### src/rtl/apb_pkg.sv
// apb_pkg: shared FSM state encoding and default APB widths for apb_master.
package apb_pkg;

    localparam int APB_ADDR_W = 2;
    localparam int APB_DATA_W = 8;

    typedef enum logic [1:0] {
        IDLE   = 2'd0,
        SETUP  = 2'd1,
        ACCESS = 2'd2,
        RESP   = 2'd3
    } apb_state_e;

endpackage

### src/rtl/apb_master.sv
// apb_master: single-outstanding command -> APB transfer -> response bridge.
// All outputs come straight from flops. Optional build macro
// APB_MASTER_TIMEOUT_EN adds an ACCESS-phase cycle limit (timeoutCycles);
// without it ACCESS waits for the slave indefinitely.
module apb_master
    import apb_pkg::*;
#(
    parameter int addrWidth     = APB_ADDR_W,
    parameter int dataWidth     = APB_DATA_W,
    parameter int timeoutCycles = 16
) (
    input  logic                 clk,
    input  logic                 reset,
    input  logic                 cmd_valid,
    output logic                 cmd_ready,
    input  logic                 cmd_write,
    input  logic [addrWidth-1:0] cmd_addr,
    input  logic [dataWidth-1:0] cmd_wdata,
    output logic                 rsp_valid,
    input  logic                 rsp_ready,
    output logic [dataWidth-1:0] rsp_rdata,
    output logic                 rsp_err,
    output logic                 sel,
    output logic                 enable,
    output logic                 write,
    output logic [addrWidth-1:0] addr,
    output logic [dataWidth-1:0] wdata,
    input  logic [dataWidth-1:0] rdata,
    input  logic                 ready,
    input  logic                 slverr
);

    // A zero limit would make every access fail before the slave is sampled.
    if (timeoutCycles < 1) begin : g_cfg_chk
        $error("apb_master: timeoutCycles must be at least 1");
    end

    apb_state_e           state_q, state_d;
    logic                 cmd_ready_q, cmd_ready_d;
    logic                 sel_q, sel_d;
    logic                 enable_q, enable_d;
    logic                 write_q, write_d;
    logic [addrWidth-1:0] addr_q, addr_d;
    logic [dataWidth-1:0] wdata_q, wdata_d;
    logic                 rsp_valid_q, rsp_valid_d;
    logic [dataWidth-1:0] rsp_rdata_q, rsp_rdata_d;
    logic                 rsp_err_q, rsp_err_d;
`ifdef APB_MASTER_TIMEOUT_EN
    localparam int CNT_W = $clog2(timeoutCycles + 1);
    logic [CNT_W-1:0]     cnt_q, cnt_d;
`endif

    // Next state and next registered outputs; every output is the value it
    // must show in the state being entered.
    always_comb begin
        state_d     = state_q;
        cmd_ready_d = cmd_ready_q;
        sel_d       = sel_q;
        enable_d    = enable_q;
        write_d     = write_q;
        addr_d      = addr_q;
        wdata_d     = wdata_q;
        rsp_valid_d = rsp_valid_q;
        rsp_rdata_d = rsp_rdata_q;
        rsp_err_d   = rsp_err_q;
`ifdef APB_MASTER_TIMEOUT_EN
        cnt_d       = '0;
`endif
        unique case (state_q)
            IDLE: begin
                if (cmd_valid) begin
                    state_d     = SETUP;
                    cmd_ready_d = 1'b0;
                    sel_d       = 1'b1;
                    write_d     = cmd_write;
                    addr_d      = cmd_addr;
                    wdata_d     = cmd_wdata;
                end
            end
            SETUP: begin
                state_d  = ACCESS;
                enable_d = 1'b1;
            end
            ACCESS: begin
                if (ready) begin
                    state_d     = RESP;
                    sel_d       = 1'b0;
                    enable_d    = 1'b0;
                    rsp_valid_d = 1'b1;
                    rsp_rdata_d = write_q ? '0 : rdata;
                    rsp_err_d   = slverr;
                end
`ifdef APB_MASTER_TIMEOUT_EN
                // cnt_q counts ACCESS cycles already spent without ready.
                else if (cnt_q == CNT_W'(timeoutCycles - 1)) begin
                    state_d     = RESP;
                    sel_d       = 1'b0;
                    enable_d    = 1'b0;
                    rsp_valid_d = 1'b1;
                    rsp_rdata_d = '0;
                    rsp_err_d   = 1'b1;
                end else begin
                    cnt_d = cnt_q + 1'b1;
                end
`endif
            end
            RESP: begin
                // New commands are only taken once back in IDLE.
                if (rsp_ready) begin
                    state_d     = IDLE;
                    rsp_valid_d = 1'b0;
                    cmd_ready_d = 1'b1;
                end
            end
            default: state_d = IDLE;
        endcase
    end

    // State and output registers; reset aborts any transfer in flight.
    always_ff @(posedge clk or negedge reset) begin
        if (!reset) begin
            state_q     <= IDLE;
            cmd_ready_q <= 1'b1;
            sel_q       <= 1'b0;
            enable_q    <= 1'b0;
            write_q     <= 1'b0;
            addr_q      <= '0;
            wdata_q     <= '0;
            rsp_valid_q <= 1'b0;
            rsp_rdata_q <= '0;
            rsp_err_q   <= 1'b0;
`ifdef APB_MASTER_TIMEOUT_EN
            cnt_q       <= '0;
`endif
        end else begin
            state_q     <= state_d;
            cmd_ready_q <= cmd_ready_d;
            sel_q       <= sel_d;
            enable_q    <= enable_d;
            write_q     <= write_d;
            addr_q      <= addr_d;
            wdata_q     <= wdata_d;
            rsp_valid_q <= rsp_valid_d;
            rsp_rdata_q <= rsp_rdata_d;
            rsp_err_q   <= rsp_err_d;
`ifdef APB_MASTER_TIMEOUT_EN
            cnt_q       <= cnt_d;
`endif
        end
    end

    assign cmd_ready = cmd_ready_q;
    assign sel       = sel_q;
    assign enable    = enable_q;
    assign write     = write_q;
    assign addr      = addr_q;
    assign wdata     = wdata_q;
    assign rsp_valid = rsp_valid_q;
    assign rsp_rdata = rsp_rdata_q;
    assign rsp_err   = rsp_err_q;

endmodule

### config.mk
export PLATFORM = ihp-sg13g2
export DESIGN_NAME = apb_master
export DESIGN_NICKNAME = d
export VERILOG_FILES = /design/src/rtl/apb_pkg.sv /design/src/rtl/apb_master.sv
export SDC_FILE = /design/constraint.sdc
export NUM_CORES = 1
export LEC_CHECK = 0
export ABC_AREA = 1
export BUFFER_PORTS_ARGS = -buffer_cell sg13g2_buf_4
export CAP_MARGIN = 0
export CORE_MARGIN = 20
export CORE_UTILIZATION = 42
export DETAILED_ROUTE_END_ITERATION = 6
export GPL_TIMING_DRIVEN = 0
export PLACE_DENSITY = 0.74
export SYNTH_ARGS = -nofsm -noshare
export SYNTH_HDL_FRONTEND = slang
export SYNTH_SLANG_ARGS = --single-unit
### constraint.sdc
create_clock -name clk -period 1.6 [get_ports clk]
set_clock_uncertainty 0.1 [all_clocks]
set_input_delay 0.24 -clock clk [delete_from_list [all_inputs] [get_ports clk]]
set_output_delay 0.24 -clock clk [all_outputs]
set_load 0.005 [all_outputs]
======== Word level (Yosys, flattened, before mapping) ========
Index checks and enable logic that the tools add are counted.
Widths: inputs -> output; s select.
operators by class
  divide/modulo/power cells ............... 0
  equal/unequal tests ..................... 6
  magnitude comparators ................... 0
  add/subtract/negate cells ............... 0
  bitwise gates (word level) .............. 0
  reductions and logical operators ........ 12
  shift operators ......................... 0
  multiplexer cells ....................... 15
  multipliers ............................. 0
operators with widths
  kind                number
  $reduce_and 3->1    4
  $mux 8              1
  $pmux 1 s2          4
  $pmux 2 s4          1
  $reduce_bool 2->1   4
  $mux 1              6
  $mux 2              3
  $ne 2x2->1 const B  3
  $reduce_and 2->1    3
  $eq 2x2->1 const B  2
  $eq 2x1->1 const B  1
  $logic_not 2->1     1
word-level totals
  flip-flop bits (word level) ............. 26
  memory bits (writable) .................. 0
  memories kept ........................... 0
  bits in latches ......................... 0
  bits in read-only memories .............. 0
  output and inout bits ................... 24
  bits of input ports ..................... 25

======== Depth between registers and ports, before layout ========
Gate-level depths: netlist of run 1.
  depth after elaboration ................. 3
  gate-level depth with buffers ........... 6

======== Worst setup path after synthesis of run 1 ========
Ideal clock, no wire load.
  path kind ............................... register to register
  start point ............................. register state_q[1]
  end point ............................... register rsp_rdata_q[6] (netlist: rsp_rdata[6])
  cell stages (with the launch flop) ...... 6
  library setup time ...................... 0.126 ns
  data required time ...................... 1.374 ns
  buffers on the path ..................... 1
  slack ................................... 0.645 ns
  period minus slack after synthesis ...... 0.955 ns
  arrival time ............................ 0.729 ns
  cells stage by stage .................... dfrbpq_1 nand3_1 inv_4 buf_8 nand3_1 o21ai_1
on the way
  longest elaborated chain between the ends .. 2
RTL lines
  item                               RTL line           text
  from (decl)                        apb_master.sv:38   apb_state_e state_q, state_d;
  from (signal assigned)             apb_master.sv:136  state_q <= state_d;
  $eq 2x2->1                         apb_master.sv:69   unique case (state_q)
  $reduce_and 2->1 (no source line)  n/a
  to (signal assigned)               apb_master.sv:144  rsp_rdata_q <= rsp_rdata_d;
  to (decl)                          apb_master.sv:46   logic [dataWidth-1:0] rsp_rdata_q, rsp_rdata_d;
Every way passes these cells.
A chain may end at the register's enable or synchronous reset.

======== Final worst setup path of run 1 ========
Same ends and word-level chain as after synthesis.

==> metrics.txt, run 1 <==
CP endpoint kind=register; nets@finish=180; grt total ovfl=0; Hold Fails Final Rpt=0; pwr dens=822 nW/µm²; critical path class=register to register; Worst R2R Start=state_q[1]$_DFFE_PN0P_; Hold Path Class=input port to register; Leakage=120 nW; critical-path cell list=nand3_1 -> inv_4 -> buf_8 -> buf_1 -> nand3_1 -> o21ai_1; sequential area share after synthesis=0.657; top cell type's share of synthesized area=0.657; CP arrival=1.31 ns; Synth cell types=16; Syn Std Cell Area=1940 µm²; worst reg2reg endpoint=rsp_rdata[6]$_DFFE_PN0P_; worst setup path end=rsp_rdata[6]$_DFFE_PN0P_; post-CTS setup buffers=0; Worst-Margin Slew=0.295 ns; # hold bufs at CTS=0; most common cell in the netlist=dfrbpq_1; H-tree level count=2; clock sink count=26; Slew Viols, Final=0; WL per Instance=26.8 µm; CP startpoint kind=register; XOR/XNOR share of the synthesized area=0; routed length on Metal4=10 µm; syn_area_per_cell=21.1 µm²; total wire length=4.16 mm; Post-Syn Nets=117; Synth area leader=dfrbpq_1; DRC viols=0; total CTS buffers=5; PostCTS Resize Cnt=0; outcome=complete, no violations; insertion delay to the later sink of the worst-skew pair=0.20 ns; Die H=108 µm; core box area=4350 µm²; yosys warns=1; worst vdd ir=3.60 mV; gr usage total=0.0528; # Taps=0; Clock Tree Root=buf_2; fin crit period=1.34 ns; Min Hold Slack=0.107 ns; first-pass GRT wire length=6.39 mm; Compound-Gate Fraction of Synth Area=0.0608; Clock Tree Buf Depth=2; drt via density=5.39; slew margin rel.=0.882; most frequent cells after synthesis=dfrbpq_1, inv_1, nand3_1; mux cell area share after synthesis=0.104; post-route cell area=2750 µm²; placed inst area=2690 µm²; CP max-delay cell=nand3_1; top_reg_cell synth=dfrbpq_1; Final setup viols=0; via count=835; DIE AREA=11700 µm²; Setup TNS=0 ns; Worst Path Required=1.57 ns; PortBufs=48; drt pass-1 iters=4; Rows=17; Seq pwr share=0.603; ANT nets after route=0; Int Power=1.76 mW; initial core utilization=0.446; Post-DP HPWL=3.47 mm; num ports=49; simple-gate portion of the synthesized area=0.105; Synth Register Bits=26; share of layout cells above drive strength 1=0.394; CTS clk-pin slew, worst paths=0.07 ns; Comb power frac=0.311; Max-cap violations=0; Critical Path Source=state_q[1]$_DFFE_PN0P_; Antenna Cells=0; Metal3 Routed Length=1.69 mm; Worst Path Max Fanout=8; RD Place Congestion=0.487; Iter 0 DRT Violations=38; Area Overhead vs Synth=41.8%; P_sw=0.501 mW; max-fanout violation count=0; FF-to-FF path depth=6; total power=2.26 mW; synth top area cells=dfrbpq_1, mux2_1, nand3_1; Largest stage delay, worst path=0.30 ns; switching share of power=0.222; fmax=746 MHz; die width=108 µm; period utilization=0.838; initial antenna violation count=0; most used cell, CP=nand3_1; Mapped Cells=92; largest net degree at the start of global routing=9; flop-to-flop setup slack=0.26 ns; unrepaired setup endpoints after global routing=false; CTS tree=done; main combinational cell family by area after synthesis=simple AND/OR/NAND/NOR gates; Clock power frac=0.086; vias in the first global route=949; routed length on Metal2=2.46 mm
==> layout make-up <==
| cell class | instances | area, µm² |
|---|---|---|
| Sequential cell | 26 | 1270 |
| Timing Repair Buffer | 56 | 755 |
| Multi-Input combinational cell | 47 | 523 |
| Buffer | 2 | 38.1 |
| Clock inverter | 2 | 10.9 |
| Inverter | 17 | 105 |
| Clock buffer | 5 | 45.4 |
| Fill cell | 223 | 1600 |
==> per-stage QoR <==
step	instances	util	worst slack, ns
finish	155	0.632	0.260
global route	155	0.632	0.142
CTS	155	0.632	0.254
detailed placement	148	0.620	0.276
global placement	140	0.606	0.474
floorplan	92	-	0.645
==> critical path, delay by kind of cell, from the launching register on <==
| family | cells | cell delay [ns] |
|---|---|---|
| and+or+nand+nor | 2 | 0.41 |
| buffers and inverters | 3 | 0.37 |
| DFF | 1 | 0.28 |
| AOI/OAI and AO/OA | 1 | 0.05 |
==> power by group through the flow <==
stage	logic (mW)	clock network (mW)	registers, mW
6_report	0.703	0.195	1.36
5_1_grt	0.770	0.221	1.39
4_1_cts	0.721	0.203	1.37
3_5_place_dp	0.716	0	1.39
3_3_place_gp	0.686	0	1.37
2_1_floorplan	0.294	0	1.36
==> routing by layer <==
layer   up-vias  GRT usage  share of wire
Metal4        0          0         0.0024
Metal1      447          -              -
Metal3        4     0.0742           0.41
Metal2      384      0.146           0.59
Metal5        -          0              0
==> cells by family after synthesis <==
| logic type | count (synthesis) |
|---|---|
| flip-flops | 26 |
| buffers and inverters | 19 |
| AND/OR/NAND/NOR | 23 |
| multiplexers | 11 |
| AO/OA/AOI/OAI | 13 |
==> worst min path at each step <==
stage | slack (ns) | cells after the start | endpoint | start
after CTS | 0.1 | 3 | rsp_rdata[3]$_DFFE_PN0P_ | rdata[3]
after global routing | 0.09 | 3 | rsp_rdata[6]$_DFFE_PN0P_ | rdata[6]
after floorplan | 0.18 | 2 | enable$_DFFE_PN0P_ | enable$_DFFE_PN0P_
after global placement | 0.18 | 2 | enable$_DFFE_PN0P_ | enable$_DFFE_PN0P_
final | 0.11 | 3 | rsp_rdata[3]$_DFFE_PN0P_ | rdata[3]
after detailed placement | 0.20 | 2 | rsp_rdata[6]$_DFFE_PN0P_ | rsp_rdata[6]$_DFFE_PN0P_
==> cells in the final DEF (no fill, tap or decap) <==
master    instances
mux2_1           10
o21ai_1          12
inv_4             2
mux2_2            1
buf_8             1
dfrbpq_1         26
nor2_2            1
nand3_1          13
buf_1             8
buf_2             5
nor2_1            2
a21oi_1           1
inv_2             1
nand2_1           5
buf_4            49
nand2_2           1
nand3b_1          1
inv_1            16
==> sequential cells by signal, summed over array words and instances, names as in the netlist <==
register	flops
enable	1
rsp_rdata	8
wdata	8
write	1
state_q	2
addr	2
rsp_valid	1
rsp_err	1
cmd_ready	1
sel	1
No activity file was read; power rests on OpenSTA's default activity.
==> run 2: changes to the inputs <==
clock period = 1.25 ns   (was 1.6 ns; I/O delays follow)
==> run 2 against run 1 <==
Wire length is 2.2% higher. Sequential cell count stayed put. Cell area is 2.0% higher. Count of clock-buffer cells in the layout stayed put. Final cell count is 3.9% higher. Core utilization is 1.3 points higher. Die area stayed put. Sequential power is 29% higher. Non-clock buffer count is 6 higher. Sequential share of layout area is 0.83 points lower. Combinational power is 33% higher. Largest cell class unchanged. Highest routed layer unchanged.
==> metrics.txt, run 2 (synthesized netlist as in run 1, its figures left out) <==
outcome=complete, no violations; Clock Tree Buf Depth=2 (unchanged); footprint of the multi-input gates=523 µm² (unchanged); RD Place Congestion=0.487 (unchanged); via count=856 (+2.5%); critical-path cell list=nor2_2 -> nand2_2 -> buf_4 -> buf_1 -> mux2_1; CP startpoint kind=register; fmax=881 MHz (+18%); unrepaired setup endpoints after global routing=false; CP arrival=1.12 ns (-0.19 ns); initial antenna violation count=0 (unchanged); fin crit period=1.14 ns (-0.205 ns); vias in the first global route=954 (+0.53%); Rows=17 (unchanged); initial core utilization=0.446 (unchanged); CTS clk-pin slew, worst paths=0.07 ns (about the same); CTS tree=done; Final setup viols=0 (unchanged); slew margin rel.=0.901 (+0.0183); critical path class=register to register; drt via density=5.32 (-1.3%); core box area=4350 µm² (unchanged); Int Power=2.28 mW (+30%); commonest non-fill, non-tap cells in the layout=buf_4, dfrbpq_1, inv_1; # hold bufs at CTS=0 (unchanged); fillers=222 (-0.45%); DIE AREA=11700 µm² (unchanged); register area=1280 µm² (+0.14%); Slew Viols, Final=0 (unchanged); CP endpoint kind=register; worst vdd ir=4.16 mV (+16%); Seq pwr share=0.596 (-0.007); Hold Path Class=input port to register; PortBufs=48 (unchanged); Worst-Margin Slew=0.249 ns (-0.0459 ns); total power=2.94 mW (+30%); Leakage=117 nW (-2.5%); Worst Path Max Fanout=8 (unchanged); drt pass-1 iters=4 (unchanged); total CTS buffers=5 (unchanged); Comb power frac=0.319 (+0.008); grt total ovfl=0 (unchanged); first-pass GRT wire length=6.48 mm (+1.4%); H-tree level count=2 (unchanged); DRC viols=0 (unchanged); Largest stage delay, worst path=0.27 ns (-0.03 ns); WL per Instance=26.4 µm (-1.6%); insertion delay to the later sink of the worst-skew pair=0.20 ns (about the same); max-fanout violation count=0 (unchanged); num ports=49 (unchanged); CP max-delay cell=dfrbpq_1; largest net degree at the start of global routing=9 (unchanged); die width=108 µm (unchanged); total wire length=4.25 mm (+2.2%); leading cell type in the layout, fill and taps excluded=buf_4; Clock Tree Root=buf_2; # Taps=0 (unchanged); ANT nets after route=0 (unchanged); clock sink count=26 (unchanged); non-filler cells, final=161 (+3.9%); pwr dens=1050 nW/µm² (+27%); nets@finish=186 (+3.3%); Hold Fails Final Rpt=0 (unchanged); Clock power frac=0.085 (about the same); switching share of power=0.223 (+0.00134); gr usage total=0.0535 (+0.000649); share of layout cells above drive strength 1=0.398 (+0.00397); Die H=108 µm (unchanged); Post-DP HPWL=3.47 mm (unchanged); Antenna Cells=0 (unchanged); Setup TNS=0 ns (unchanged); period utilization=0.908 (+0.0707); Max-cap violations=0 (unchanged); placed insts=148 (unchanged); Worst Path Required=1.24 ns (-0.33 ns); P_sw=0.654 mW (+31%); Area Overhead vs Synth=44.6%; Iter 0 DRT Violations=39 (+2.6%)
==> run 2: cell types whose count changed in the layout (fill, tap and decap cells not counted) <==
cell	change
buf_2	+1
buf_4	+1
dfrbpq_1	-1
buf_1	+4
dfrbpq_2	+1
==> run 2: per-layer routing <==
layer   up-vias  GRT usage  wire length (µm)
Metal1      459          -                 -
Metal2      395      0.148              2520
Metal3        2     0.0751              1720
Metal4        0          0                 4
Metal5        -          0                 0
==> run 2: power by group through the flow <==
stage / clock network, mW / registers, mW / logic [mW]
floorplan: 0 / 1.74 / 0.376
global placement: 0 / 1.76 / 0.878
detailed placement: 0 / 1.77 / 0.916
CTS: 0.259 / 1.75 / 0.937
global route: 0.283 / 1.78 / 1.02
finish: 0.249 / 1.75 / 0.936
==> run 2: metrics by stage <==
| step | util | worst slack (ns) | instance area [µm²] | hold WS, ns |
|---|---|---|---|---|
| 2_1_floorplan | - | 0.295 | 1940 | 0.176 |
| 3_3_place_gp | 0.606 | 0.166 | 2640 | 0.182 |
| 3_5_place_dp | 0.620 | -0.0516 | 2690 | 0.197 |
| 4_1_cts | 0.637 | 0.0537 | 2770 | 0.0466 |
| 5_1_grt | 0.645 | 0.0417 | 2810 | 0.0337 |
| 6_report | 0.645 | 0.115 | 2810 | 0.0548 |
==> run 2: final cells by class <==
class / count / share of cell area
buffer: 2 / 0.0136
clock inverter: 2 / 0.00388
timing repair buffer: 62 / 0.288
clock buffer: 5 / 0.0162
sequential: 26 / 0.455
inverter: 17 / 0.0375
multi-input combinational: 47 / 0.186
==> run 2: worst paths after layout <==
check / startpoint / endpoint / slack (ns) / cells past startpoint
worst max register to register: state_q[0]$_DFFE_PN0P_ / wdata[0]$_DFFE_PN0P_ / 0.11 / 5
worst min-delay path: rdata[3] / rsp_rdata[3]$_DFFE_PN0P_ / 0.05 / 3
worst min register to register: sel$_DFFE_PN0P_ / sel$_DFFE_PN0P_ / 0.22 / 2
worst max-delay path: state_q[0]$_DFFE_PN0P_ / wdata[0]$_DFFE_PN0P_ / 0.11 / 5
max in group asynchronous: reset / rsp_rdata[1]$_DFFE_PN0P_ / 0.57 / 3
min in group asynchronous: reset / wdata[6]$_DFFE_PN0P_ / 0.33 / 3
==> run 2: critical path, delay by kind of cell, from the launching register on <==
kind	cells	cell delay, ns
buffers and inverters	2	0.30
multiplexers	1	0.20
AND/OR/NAND/NOR	2	0.16
flip-flops	1	0.27
==> run 2: repair_timing <==
item                                    4_1_cts  5_1_grt
gates resized for setup                       0        2
setup buffers                                 2        4
pin swaps                                     1        1
endpoints found under the setup margin        7        6
==> run 3: changes to the inputs <==
CORE_ASPECT_RATIO = 1.1   (was default)
==> run 3 against run 2 <==
Global-route usage shrank 0.25 points. Final cell count down 2.5%. Critical path depth rose by 2. Sequential power barely moved.
==> metrics.txt, run 3 (synthesized netlist as in run 1, its figures left out) <==
critical path class=register to register; WHS Endpoint=rsp_rdata[0]$_DFFE_PN0P_; period utilization=0.891 (-0.0177); gr usage total=0.0510 (-0.00247); FF-to-FF path depth=7 (+2); drt pass-1 iters=4 (unchanged); outcome=complete, no violations; pwr dens=1050 nW/µm² (+0.48%); WL per Instance=26.3 µm (-0.20%); drt via density=5.36 (+0.75%); Worst Path Max Fanout=8 (unchanged); Hold Fails Final Rpt=0 (unchanged); fillers=212 (-4.5%); num ports=49 (unchanged); largest net degree at the start of global routing=9 (unchanged); flop-to-flop setup slack=0.14 ns (+0.02 ns); PortBufs=48 (unchanged); vias in the first global route=900 (-5.7%); Worst-Margin Slew=0.230 ns (-0.0189 ns); Hold Path Class=input port to register; post-route cell area=2770 µm² (-1.2%); hold path startpoint=rdata[0]; CP arrival=1.08 ns (-0.04 ns); Worst R2R Start=state_q[0]$_DFFE_PN0P_; DRC viols=0 (unchanged); leading cell type in the layout, fill and taps excluded=buf_4; initial core utilization=0.443 (-0.00277); # Taps=0 (unchanged); grt total ovfl=0 (unchanged); first-pass GRT wire length=6.27 mm (-3.2%); H-tree level count=2 (unchanged); clock sink count=26 (unchanged); footprint of the multi-input gates=523 µm² (unchanged); Leakage=124 nW (+5.9%); worst vdd ir=7.73 mV (+86%); Clock Tree Buf Depth=2 (unchanged); DIE AREA=11700 µm² (about the same); Iter 0 DRT Violations=32 (-18%); Antenna Cells=0 (unchanged); via count=841 (-1.8%); slew margin rel.=0.908 (+0.00756); fmax=898 MHz (+2.0%); total CTS buffers=5 (unchanged); ANT nets after route=0 (unchanged); Critical Path Source=state_q[0]$_DFFE_PN0P_; CP startpoint kind=register; nets@finish=182 (-2.2%); initial antenna violation count=0 (unchanged); fin crit period=1.11 ns (-0.0221 ns); worst reg2reg endpoint=rsp_rdata[6]$_DFFE_PN0P_; register area=1280 µm² (unchanged); Post-DP HPWL=3.41 mm (-1.7%); CTS tree=done; Slew Viols, Final=0 (unchanged); unrepaired setup endpoints after global routing=false; Area Overhead vs Synth=42.8%; placed inst area=2690 µm² (unchanged); core box area=4380 µm² (+0.63%); Setup TNS=0 ns (unchanged); CP endpoint kind=register; insertion delay to the later sink of the worst-skew pair=0.20 ns (about the same); Clock Tree Root=buf_2; # hold bufs at CTS=0 (unchanged); max-fanout violation count=0 (unchanged); Max-cap violations=0 (unchanged); Cells on Worst Hold Path=3 (unchanged); Die H=111 µm (+3.1%); commonest non-fill, non-tap cells in the layout=buf_4, dfrbpq_1, inv_1; die width=105 µm (-2.9%); total wire length=4.14 mm (-2.7%); Rows=18 (+1); Final Util=0.633 (-0.0119); RD Place Congestion=0.519 (+6.4%); Worst Path Required=1.22 ns (-0.02 ns); share of layout cells above drive strength 1=0.408 (+0.0101); Min Hold Slack=0.0533 ns (-0.00150 ns); CTS clk-pin slew, worst paths=0.08 ns (about the same); Final setup viols=0 (unchanged)
[run 3: layout make-up]
cell class                 count  area share
timing repair buffer          58       0.279
clock inverter                 2     0.00393
inverter                      17      0.0380
clock buffer                   5      0.0164
sequential                    26       0.460
multi-input combinational     47       0.189
buffer                         2      0.0138
[run 3: metal layers]
| layer | global-route usage | up-vias | wire length (µm) | part of all wire |
|---|---|---|---|---|
| Metal1 | - | 452 | - | - |
| Metal2 | 0.136 | 375 | 2330 | 0.56 |
| Metal3 | 0.0762 | 14 | 1760 | 0.43 |
| Metal4 | 0 | 0 | 46 | 0.011 |
| Metal5 | 0 | - | 0 | 0 |
[run 3: how the worst max path moves through the flow]
stage,slack (ns),end,cells after the start
4_1_cts,0.05,rsp_rdata[6]$_DFFE_PN0P_,6
3_3_place_gp,0.17,rsp_rdata[6]$_DFFE_PN0P_,5
5_1_grt,0.05,rsp_rdata[6]$_DFFE_PN0P_,7
6_report,0.14,rsp_rdata[6]$_DFFE_PN0P_,7
2_1_floorplan,0.29,rsp_rdata[6]$_DFFE_PN0P_,5
3_5_place_dp,-0.07,rsp_rdata[6]$_DFFE_PN0P_,6
[run 3: what timing repair did]
action / in CTS / in global routing
setup endpoints to repair: 7 / 5
endpoints found under the hold margin: 0 / 0
gates resized for setup: 0 / 3
pin swaps: 1 / 1
gates cloned: 0 / 0
setup buffers: 1 / 1
[run 3: through the flow]
step                instances  setup WS [ns]  total power [mW]
global route              157         0.0512              3.06
finish                    157          0.137              2.91
global placement          140          0.169              2.64
CTS                       156         0.0496              2.93
detailed placement        148        -0.0735              2.68
floorplan                  92          0.295              2.12
[run 3: worst max-delay path, cell delays in order (launching register included)]
cell and delay (ns):
dfrbpq_1 0.25, inv_4 0.04, nand3_1 0.16, inv_4 0.09, buf_8 0.09, buf_2 0.12
nand3_1 0.09, o21ai_1 0.05
[run 3: power breakdown]
part,switching (mW),internal [mW]
registers,0.141,1.60
clock network,0.165,0.0854
logic,0.341,0.576
total,0.647,2.27
